<file path="config.mk">
export PLATFORM = ihp-sg13g2
export DESIGN_NAME = qpsk_upsampler_flat
export DESIGN_NICKNAME = d
export VERILOG_FILES = /design/src/rtl/qpsk_upsampler_if.sv /design/src/rtl/qpsk_upsampler.sv /design/src/flat_wrapper.sv
export SDC_FILE = /design/constraint.sdc
export NUM_CORES = 1
export LEC_CHECK = 0
export BUFFER_PORTS_ARGS = -buffer_cell sg13g2_buf_2
export CAP_MARGIN = 20
export CORE_MARGIN = 20
export CORE_UTILIZATION = 40
export DETAILED_ROUTE_END_ITERATION = 10
export GPL_ROUTABILITY_DRIVEN = 1
export PLACE_DENSITY = 0.71
export SLEW_MARGIN = 10
export SYNTH_ARGS = -nofsm -noshare
export SYNTH_HDL_FRONTEND = slang
export SYNTH_SLANG_ARGS = --single-unit
</file>
<file path="constraint.sdc">
create_clock -name clk -period 1 [get_ports clk]
set_clock_uncertainty 0.1 [all_clocks]
set_input_delay 0 -clock clk [delete_from_list [all_inputs] [get_ports clk]]
set_output_delay 0 -clock clk [all_outputs]
set_load 0.02 [all_outputs]
</file>
<file path="src/rtl/qpsk_upsampler_if.sv">
// Symbol-side handshake and sample-side outputs of the QPSK upsampler.
// The slave modport is the design view; the master modport is the driver/consumer view.
interface qpsk_upsampler_if;
  logic        en;
  logic [1:0]  sym_in;
  logic        sym_valid;
  logic        sym_ready;
  logic [31:0] xout;
  logic [31:0] yout;
  logic        sym_strobe;
  logic        underflow;

  modport slave (
    input  en, sym_in, sym_valid,
    output sym_ready, xout, yout, sym_strobe, underflow
  );

  modport master (
    output en, sym_in, sym_valid,
    input  sym_ready, xout, yout, sym_strobe, underflow
  );
endinterface

</file>
<file path="src/rtl/qpsk_upsampler.sv">
// QPSK symbol mapper with zero-stuffing upsampler: buffers 2-bit symbols in a small
// FIFO and emits one +/-AMP I/Q sample every UPS enabled cycles, zeros in between.
module qpsk_map_lane #(
  parameter int unsigned AMP = 46341
) (
  input  logic        sym_bit,
  output logic [31:0] sample
);
  localparam logic [31:0] POS = 32'(AMP);
  localparam logic [31:0] NEG = ~POS + 32'd1;

  assign sample = sym_bit ? NEG : POS;
endmodule

module qpsk_upsampler #(
  parameter int unsigned AMP   = 46341,
  parameter int unsigned UPS   = 8,
  parameter int unsigned DEPTH = 4
) (
  input  logic clk,
  input  logic rst,
  qpsk_upsampler_if.slave io
);
  localparam int LANES = 2;
  localparam int PW    = $clog2(UPS);
  localparam int AW    = $clog2(DEPTH);
  localparam int CW    = $clog2(DEPTH + 1);

  logic [1:0]    mem [DEPTH];
  logic [AW-1:0] wptr, rptr;
  logic [CW-1:0] count, count_nxt;
  logic [PW-1:0] phase;
  logic          push, slot, pop;
  logic [LANES-1:0]       head;
  logic [LANES-1:0][31:0] lane_sample;

  // Ready looks only at the registered count, so a full FIFO never takes a
  // word even when a pop is happening on the same edge.
  assign io.sym_ready = (count < CW'(DEPTH));
  assign push = io.sym_valid && io.sym_ready;
  assign slot = io.en && (phase == '0);
  assign pop  = slot && (count != '0);
  assign head = mem[rptr];

  always_ff @(posedge clk) begin
    if (push) mem[wptr] <= io.sym_in;
  end

  always_comb begin
    count_nxt = count;
    case ({push, pop})
      2'b10:   count_nxt = count + CW'(1);
      2'b01:   count_nxt = count - CW'(1);
      default: count_nxt = count;
    endcase
  end

  always_ff @(posedge clk or posedge rst) begin
    if (rst) begin
      wptr  <= '0;
      rptr  <= '0;
      count <= '0;
      phase <= '0;
    end else begin
      count <= count_nxt;
      if (push) wptr <= wptr + AW'(1);
      if (pop)  rptr <= rptr + AW'(1);
      if (io.en) phase <= (phase == PW'(UPS - 1)) ? '0 : phase + PW'(1);
    end
  end

  // bit0 drives the I lane, bit1 the Q lane
  for (genvar l = 0; l < LANES; l++) begin : g_lane
    qpsk_map_lane #(.AMP(AMP)) u_lane (
      .sym_bit (head[l]),
      .sample  (lane_sample[l])
    );
  end

  always_ff @(posedge clk or posedge rst) begin
    if (rst) begin
      io.xout       <= '0;
      io.yout       <= '0;
      io.sym_strobe <= 1'b0;
      io.underflow  <= 1'b0;
    end else begin
      io.xout       <= '0;
      io.yout       <= '0;
      io.sym_strobe <= 1'b0;
      if (slot) begin
        io.sym_strobe <= 1'b1;
        if (count != '0) begin
          io.xout <= lane_sample[0];
          io.yout <= lane_sample[1];
        end else begin
          io.underflow <= 1'b1;
        end
      end
    end
  end
endmodule

</file>
<file path="src/flat_wrapper.sv">
// flat-port wrapper written by rule: the top's interface ports become plain ports
module qpsk_upsampler_flat 
#(
  parameter int unsigned AMP   = 46341,
  parameter int unsigned UPS   = 8,
  parameter int unsigned DEPTH = 4
)
  (clk, rst, io_en, io_sym_in, io_sym_valid, io_sym_ready, io_xout, io_yout, io_sym_strobe, io_underflow);
  qpsk_upsampler_if io_i ();
  input  logic clk;
  input  logic rst;
  input wire logic [$bits(io_i.en)-1:0] io_en;
  input wire logic [$bits(io_i.sym_in)-1:0] io_sym_in;
  input wire logic [$bits(io_i.sym_valid)-1:0] io_sym_valid;
  output wire logic [$bits(io_i.sym_ready)-1:0] io_sym_ready;
  output wire logic [$bits(io_i.xout)-1:0] io_xout;
  output wire logic [$bits(io_i.yout)-1:0] io_yout;
  output wire logic [$bits(io_i.sym_strobe)-1:0] io_sym_strobe;
  output wire logic [$bits(io_i.underflow)-1:0] io_underflow;
  assign io_i.en = io_en;
  assign io_i.sym_in = io_sym_in;
  assign io_i.sym_valid = io_sym_valid;
  assign io_sym_ready = io_i.sym_ready;
  assign io_xout = io_i.xout;
  assign io_yout = io_i.yout;
  assign io_sym_strobe = io_i.sym_strobe;
  assign io_underflow = io_i.underflow;
  qpsk_upsampler #(.AMP(AMP), .UPS(UPS), .DEPTH(DEPTH)) u_core (.clk(clk), .rst(rst), .io(io_i));
endmodule
</file>
==> impl_metrics.ini, run 1 <==
[placed_design]
gp_congestion = 0.596
post-dp-hpwl_um = 4010
place_inst = 177
port-buffer-count = 72

[sta]
fin_crit_sh = 0.986
finalMaxSlewViolations = 0
rsz0062_at_grt = yes
tns_ns = 0
drv_fanout = 0
hold_viol_final = 0
relSlewSlack = 0.908
hold_slack_ns = 0.00684
min_period_ns = 0.986
finalSetupViolations = 0
max_clock_freq_mhz = 1010
worstMarginPinSlew_ns = 0.231

[run]
maxCapViolCount = 0

[cts]
numCtsBuffers = 5
clock-root-buffer = buf_4
cts_tree = built
clk_latency_ns = 0.19
path_clk_slew_ns = 0.05
clockBufferDepth = 2
cts_sinks = 25
h-tree-depth = 2

[detailed_routing]
viasPerCell = 4.99
ant_nets = 0
drt-total-wl_um = 4860
num_vias = 968
wire_per_inst_um = 25.1
dr.pass1.iters = 4
drc = 0
drt-initial-drc-count = 50

[synth]
synthCells = 144
ys_ff_latch = 25
avgSynthCellArea_um2 = 16.5
ys_types = 25
synth-main-ff-cell = dfrbpq_1
ys_seq_area_frac = 0.515
yosys_warnings = 1
netlist_area_mm2 = 0.00238

[global_route]
groute.usage.overall = 0.0474
antenna_found_initial = 0
grt_max_degree = 9
grt_pass1_wl_um = 7110
first_global_vias = 1007
grt_overflow = 0

[layout]
final_common_cell = buf_2
layout.cells.non_filler = 194
syn_to_final_growth_pct = 25.7
final_nets = 199
final_cell_mix = buf_2 (77), dfrbpq_1 (23), buf_1 (12)
drive_above_1_share = 0.469
n_antenna_cell = 0

[worst_setup_path]
worstSetupPathType = primary input to flip-flop
worstSetupEndpointType = flip-flop
worstPathMaxFanout = 5
crit_required_ns = 0.98
arrival_ns = 0.96
startpoint_type = primary input

[pwr]
power_frac_comb = 0.288
intPower_uw = 2570
powerDensity_mw_per_mm2 = 1160
clkPwrFrac = 0.116
leakagePower_uw = 0.178
swShare = 0.261
seqPwrFrac = 0.595
ir_worst_vdd_uv = 14000
power.switching_uw = 909
total_power_uw = 3480

[floorplanning]
die_width_um = 117
start_util = 0.431
nWellTaps = 0
die_area_mm2 = 0.0137
io_pins = 73
coreArea_mm2 = 0.00552
fp.dieH_um = 117
rows = 19

[min_path]
hp-class = primary input to flip-flop

[outcome]
status = finished clean
-- critical path: stages --
cell and delay (ns):
buf_2 0.08, dlygate4sd3_1 0.40, nand2_1 0.10, nor3_1 0.19, mux2_1 0.21
-- synth_stat cells (4+ instances only) --
cell type | count | area share
buf_1 | 59 | 0.18
dfrbpq_1 | 25 | 0.52
inv_1 | 4 | 0.0092
mux2_1 | 8 | 0.061
nand2_1 | 4 | 0.012
nor2_1 | 5 | 0.015
nor2b_1 | 4 | 0.015
xnor2_1 | 5 | 0.031
-- routing by layer --
| layer | wire length, µm | up-vias | track usage | share of wire |
|---|---|---|---|---|
| Metal2 | 1950 | 427 | 0.0898 | 0.40 |
| Metal4 | 46 | 0 | 0.000688 | 0.0095 |
| Metal5 | 0 | - | 0 | 0 |
| Metal3 | 2860 | 17 | 0.0973 | 0.59 |
| Metal1 | - | 524 | - | - |
-- power by group through the flow --
stage / clock network (µW) / logic, µW / registers, µW
global route: 442 / 1070 / 2110
detailed placement: 0 / 946 / 2090
finish: 404 / 1000 / 2070
global placement: 0 / 912 / 2070
CTS: 412 / 974 / 2070
floorplan: 0 / 628 / 2090
-- per-stage QoR --
step | instance area (µm²) | setup slack [ns] | util
CTS | 2950 | 0.00268 | 0.535
global placement | 2760 | 0.0431 | 0.501
floorplan | 2430 | 0.0215 | -
detailed placement | 2760 | -0.0334 | 0.501
finish | 2990 | 0.0143 | 0.542
global route | 2990 | -0.0559 | 0.542
-- sequential cells by signal, summed over array words and instances (netlist names) --
signal and count:
u_core.io.yout 3, u_core.rptr 2, u_core.count 3, u_core.wptr 2
u_core.io.underflow 1, u_core.io.sym_strobe 1, u_core.io.xout 2, u_core.phase 3
u_core.mem 8
-- cell type report --
cell class                 count  area [µm²]
inverter                       4        21.8
fill                         306        2530
sequential                    25        1230
multi-input combinational     54         700
tie                            8        58.1
clock inverter                 3        16.3
timing repair buffer          95         891
clock buffer                   5        72.6
-- final timing paths --
check                      depth (start not counted)                  end  slack (ns)           startpoint
max in group asynchronous                          4  u_core.io.underflow        0.19                  rst
min in group asynchronous                          3   u_core.io.yout[30]        0.31                  rst
min                                                4      u_core.count[0]       0.007         io_sym_valid
min reg2reg                                        1  u_core.io.underflow        0.19  u_core.io.underflow
max reg2reg                                        4     u_core.mem[0][0]        0.04      u_core.count[2]
max                                                5     u_core.mem[0][0]        0.01         io_sym_valid
-- repair_timing --
item / in CTS / in global routing
resized for setup: 2 / 7
endpoints found under the hold margin: 13 / 0
setup buffers: 1 / 3
cloned: 0 / 0
pin swaps: 1 / 1
setup endpoints to repair: 3 / 25
hold buffers: 5 / 0
-- cells by family after synthesis --
logic type	after synthesis	share of synthesized area
buffers and inverters	64	0.193
AND/OR/NAND/NOR	27	0.105
flip-flops	25	0.515
multiplexers	10	0.0931
AO/OA/AOI/OAI	9	0.0420
XOR/XNOR	8	0.0489
other	1	0.00305
No activity file was read; power rests on OpenSTA's default activity.
==> run 2: changes to the inputs <==
--- a/config.mk
+++ b/config.mk
@@ -11,6 +11,7 @@
 export CORE_UTILIZATION = 40
 export DETAILED_ROUTE_END_ITERATION = 10
 export GPL_ROUTABILITY_DRIVEN = 1
+export GPL_TIMING_DRIVEN = 0
 export PLACE_DENSITY = 0.71
 export SLEW_MARGIN = 10
 export SYNTH_ARGS = -nofsm -noshare
==> impl_metrics.ini, run 2 (same netlist as run 1, synthesis figures left out) <==
[layout]
n_antenna_cell = 0
regMostFlops = u_core.mem
final_nets = 251
syn_to_final_growth_pct = 43.8
finalInstanceArea_mm2 = 0.00342
largest_reg_flops = 8
drive_above_1_share = 0.402
layout.cells.non_filler = 246
final_common_cell = buf_2
final_cell_mix = buf_2 (75), buf_1 (64), dfrbpq_1 (19)

[detailed_routing]
drc = 0
ant_nets = 0
dr.pass1.iters = 3
drt-initial-drc-count = 35
drt-total-wl_um = 5120
num_vias = 1117
wire_per_inst_um = 20.8
viasPerCell = 4.54

[global_route]
grt_max_degree = 9
grt_overflow = 0
grt_pass1_wl_um = 7500
antenna_found_initial = 0
first_global_vias = 1131
groute.usage.overall = 0.0497

[worst_setup_path]
worstPathMaxFanout = 8
cp_cell_sequence = buf_8, buf_4, buf_8, buf_1, buf_2
startpoint_type = flip-flop
slowest_stage = dfrbpq_2
crit_cells = 5
r2r_cells = 5
r2r-end = u_core.rptr[1]
crit_buf_inv = 5
worstSetupPathType = flip-flop to primary output
worstSetupEndpointType = primary output
reg2reg_slack_ns = 0.06
regToRegStartpoint = u_core.count[0]
cpMostUsedCell = buf_8
path_delay_family = buffers and inverters
slowest_delay_ns = 0.21
arrival_ns = 0.85
crit_required_ns = 0.90

[cts]
clockBufferDepth = 2
path_clk_slew_ns = 0.05
cts_tree = built
cts_sinks = 25
clock-root-buffer = buf_4
h-tree-depth = 2
clk_latency_ns = 0.19
numCtsBuffers = 5

[sta]
finalSetupViolations = 0
drv_fanout = 0
min_period_ns = 0.946
hold_viol_final = 1
rsz0062_at_grt = no
max_clock_freq_mhz = 1060
worstMarginPinSlew_ns = 0.234
relSlewSlack = 0.907
fin_crit_sh = 0.946
finalMaxSlewViolations = 0
hold_slack_ns = -0.0316

[floorplanning]
start_util = 0.431
coreArea_mm2 = 0.00552
nWellTaps = 0
io_pins = 73
rows = 19
die_width_um = 117
die_area_mm2 = 0.0137
fp.dieH_um = 117

[min_path]
min_path_cells = 3
hp-class = primary input to flip-flop
worstHoldStart = io_sym_valid
hold_end = u_core.count[0]

[outcome]
violations = negative hold slack
status = complete, but fails checks

[pwr]
total_power_uw = 3520
powerDensity_mw_per_mm2 = 1030
ir_worst_vdd_uv = 5110
leakagePower_uw = 0.153

[run]
maxCapViolCount = 0

[placed_design]
post-dp-hpwl_um = 4150
gp_congestion = 0.597
place_area_mm2 = 0.00315
place_inst = 232
port-buffer-count = 72
==> run 2: cell types whose count changed in the layout (fill, tap and decap cells not counted), moves of 2 or more <==
cell	before	now
buf_2	77	75
dfrbpq_1	23	19
nor3_1	3	0
dfrbpq_2	2	6
nor3_2	0	3
buf_1	12	64
==> run 2: cell type report <==
cell class | instances | area (µm²)
tie cells | 8 | 58.1
inverters | 4 | 21.8
flip-flops and latches | 25 | 1240
fillers | 302 | 2100
repair buffers | 87 | 851
plain buffers | 60 | 437
clock inverters | 3 | 16.3
clock buffers | 5 | 72.6
multi-input cells | 54 | 726
==> run 2: worst max-delay path by stage <==
stage	from	to	slack (ns)
detailed placement	u_core.count[2]	u_core.mem[1][1]	-0.06
floorplan	u_core.count[2]	u_core.mem[2][0]	0.02
global placement	u_core.count[2]	u_core.mem[1][0]	-0.05
finish	u_core.io.xout[30]	io_xout[11]	0.05
CTS	u_core.count[2]	u_core.mem[2][0]	-0.07
global route	u_core.count[0]	u_core.rptr[1]	0.005
==> run 2: layer usage <==
metal / part of all wire / routed length [µm] / GRT usage
Metal5: 0 / 0 / 0
Metal4: 0.0045 / 23 / 0
Metal3: 0.62 / 3170 / 0.109
Metal2: 0.38 / 1920 / 0.0857
==> run 2: worst min-delay path: stages <==
cell,delay (ns)
buf_2,0.09
nand2_2,0.07
a221oi_1,0.07
==> run 2: where the power goes <==
group	total [µW]	internal (µW)	switching (µW)
clock network	399	194	205
registers	2120	1880	243
logic	1000	544	456
total	3520	2620	904
==> run 2: timing repair <==
item,CTS,global route
hold buffers,4,1
setup buffers,1,0
hold endpoints to repair,15,6
setup endpoints to repair,22,29
gates resized for setup,6,16
pin swaps,1,0
==> run 2: metrics by stage <==
step | setup TNS, ns | util | setup WS (ns) | hold WS, ns
2_1_floorplan | 0 | - | 0.0215 | -0.0268
3_3_place_gp | -0.196 | 0.559 | -0.0505 | 0.0676
3_5_place_dp | -0.277 | 0.570 | -0.0647 | 0.0696
4_1_cts | -0.220 | 0.605 | -0.0660 | -0.0797
5_1_grt | 0 | 0.620 | 0.00494 | -0.0293
6_report | 0 | 0.620 | 0.0541 | -0.0316
==> run 3: changes to the inputs <==
--- a/config.mk
+++ b/config.mk
@@ -12,8 +12,8 @@
 export DETAILED_ROUTE_END_ITERATION = 10
 export GPL_ROUTABILITY_DRIVEN = 1
 export GPL_TIMING_DRIVEN = 0
-export PLACE_DENSITY = 0.71
 export SLEW_MARGIN = 10
 export SYNTH_ARGS = -nofsm -noshare
 export SYNTH_HDL_FRONTEND = slang
+export SYNTH_HIERARCHICAL = 1
 export SYNTH_SLANG_ARGS = --single-unit
==> constraint.sdc (replaced) <==
create_clock -name clk -period 0.8 [get_ports clk]
set_clock_uncertainty 0.1 [all_clocks]
set_input_delay 0 -clock clk [delete_from_list [all_inputs] [get_ports clk]]
set_output_delay 0 -clock clk [all_outputs]
set_load 0.02 [all_outputs]
==> impl_metrics.ini, run 3 <==
[synth]
synth-main-ff-cell = dfrbpq_1
ys_ff_latch = 84
yosys-top-cells-count = dfrbpq_1 (84), and2_1 (65), buf_1 (65)
avgSynthCellArea_um2 = 21.5
synth_top_area_cell = dfrbpq_1
synthCells = 275
synth_top_area_frac = 0.697
yosys_warnings = 6
yosysMostFrequentCell = dfrbpq_1
ys_seq_area_frac = 0.697
synth_area_leaders = dfrbpq_1 (70%), and2_1 (10%), buf_1 (8.0%)
ys_types = 24
netlist_area_mm2 = 0.00591

[layout]
n_antenna_cell = 0
syn_to_final_growth_pct = 37.4
finalInstanceArea_mm2 = 0.00811
final_cell_mix = buf_1 (90), dfrbpq_1 (79), buf_2 (78)
layout.cells.non_filler = 437
final_nets = 430
final_common_cell = buf_1
drive_above_1_share = 0.307
reg.largest.list = u_core/io.xout: 32 flops, u_core/io.yout: 32 flops, u_core/mem: 8 flops

[global_route]
grt_overflow = 0
first_global_vias = 2131
grt_pass1_wl_um = 14800
antenna_found_initial = 0
grt_max_degree = 17
groute.usage.overall = 0.0525

[pwr]
ir_worst_vdd_uv = 16100
total_power_uw = 14100
leakagePower_uw = 0.451
powerDensity_mw_per_mm2 = 1730

[worst_setup_path]
regToRegStartpoint = u_core/phase[0]
worstSetupEndpointType = flip-flop
arrival_ns = 1.25
crit_required_ns = 0.91
worstSetupPathType = flip-flop to flip-flop
r2r-end = u_core/io.xout[22]
worstPathMaxFanout = 8
startpoint_type = flip-flop
reg2reg_slack_ns = -0.34
r2r_cells = 7

[floorplanning]
io_pins = 73
die_width_um = 162
coreArea_mm2 = 0.0142
fp.dieH_um = 162
start_util = 0.417
rows = 31
die_area_mm2 = 0.0261
nWellTaps = 0

[cts]
cts_sinks = 84
h-tree-depth = 4
path_clk_slew_ns = 0.03
clock-root-buffer = buf_4
ctsHoldBuffers = 6
clockBufferDepth = 2
clk_latency_ns = 0.33
cts_tree = built
numCtsBuffers = 17

[detailed_routing]
drc = 0
num_vias = 2040
drt-total-wl_um = 9750
dr.pass1.iters = 4
wire_per_inst_um = 22.3
drt-initial-drc-count = 80
ant_nets = 0
viasPerCell = 4.67

[placed_design]
dp_slack_ns = -0.959
post-dp-hpwl_um = 7070
place_area_mm2 = 0.00690
gp_congestion = 0.518
port-buffer-count = 72
place_inst = 382

[sta]
hold_viol_final = 2
setup_ws_ns = -0.342
hold_slack_ns = -0.00585
finalMaxSlewViolations = 0
max_clock_freq_mhz = 876
rsz0062_at_grt = yes
worstMarginPinSlew_ns = 0.237
relSlewSlack = 0.905
min_period_ns = 1.14
fin_crit_sh = 1.43
finalSetupViolations = 82
drv_fanout = 1

[min_path]
hold_end = u_core/rptr[0]
worstHoldStart = io_en
min_path_cells = 6
hp-class = primary input to flip-flop

[outcome]
status = complete, but fails checks
violations = negative hold slack, max-fanout violations, negative setup slack

[run]
maxCapViolCount = 0
run 3: cell types whose count changed after synthesis, sizes merged, moves of 2 or more:
cell    change
buf         +9
nor2b       -3
and2       +62
inv         +4
dfrbpq     +59
nor2        -3
tiehi       +2
a21oi       +2
run 3: report_power, final:
part           switching (µW)  total (µW)  internal (µW)
clock                    1090        2680           1590
combinational            1670        4170           2490
sequential                332        7220           6890
run 3: critical path, stage by stage, from the launching register on:
cell and delay (ns):
dfrbpq_2 0.18, nand2b_2 0.11, nor4_2 0.18, buf_4 0.16, buf_16 0.08, buf_16 0.06
buf_16 0.06, and2_1 0.09
run 3: repair_timing:
| item | 4_1_cts | 5_1_grt |
|---|---|---|
| endpoints found under the hold margin | 20 | 1 |
| setup buffers | 15 | 7 |
| resized for setup | 52 | 9 |
| setup endpoints to repair | 104 | 81 |
| pin swaps | 17 | 3 |
run 3: stage by stage:
| stage | utilization | TNS, ns |
|---|---|---|
| 6_report | 0.572 | -23.40 |
| 5_1_grt | 0.572 | -26.90 |
| 4_1_cts | 0.565 | -22.53 |
| 3_5_place_dp | 0.487 | -60.25 |
| 3_3_place_gp | 0.473 | -32.02 |
| 2_1_floorplan | - | -14.60 |
run 3: worst max-delay path by stage:
stage,startpoint,to,slack [ns],cells past startpoint
2_1_floorplan,u_core/rptr[0],u_core/io.yout[10],-0.24,4
3_3_place_gp,u_core/count[0],u_core/io.xout[12],-0.48,5
3_5_place_dp,u_core/phase[0],u_core/io.xout[23],-0.96,7
4_1_cts,u_core/phase[0],u_core/io.xout[23],-0.34,7
5_1_grt,u_core/phase[0],u_core/io.xout[23],-0.39,7
6_report,u_core/phase[0],u_core/io.xout[22],-0.34,7
run 3: routing by layer:
metal   global-route usage  wire length [µm]  vias up  share of wire
Metal1                   -                 -     1177              -
Metal2               0.137              5570      851           0.57
Metal3              0.0799              4140       12           0.42
Metal4                   0                41        0         0.0042
Metal5                   0                 0        -              0
run 3: final cells by class:
class                      instances  area, µm²
buffer                            69        628
clock inverter                    12       65.3
tie                               10       72.6
sequential                        84       4120
clock buffer                      20        414
timing repair buffer             123       1500
multi-input combinational        111       1240
inverter                           8       68.9
fill                             729       6060
run 3: logic make-up (layout without fill, tap and decap cells):
| logic type | after synthesis | after routing | synth area share |
|---|---|---|---|
| mux | 11 | 11 | 0.0406 |
| other cells | 3 | 10 | 0.00369 |
| simple gates | 83 | 83 | 0.129 |
| compound gates | 8 | 8 | 0.0135 |
| buf+inv | 77 | 232 | 0.0940 |
| flops | 84 | 84 | 0.697 |
| xor+xnor | 9 | 9 | 0.0221 |
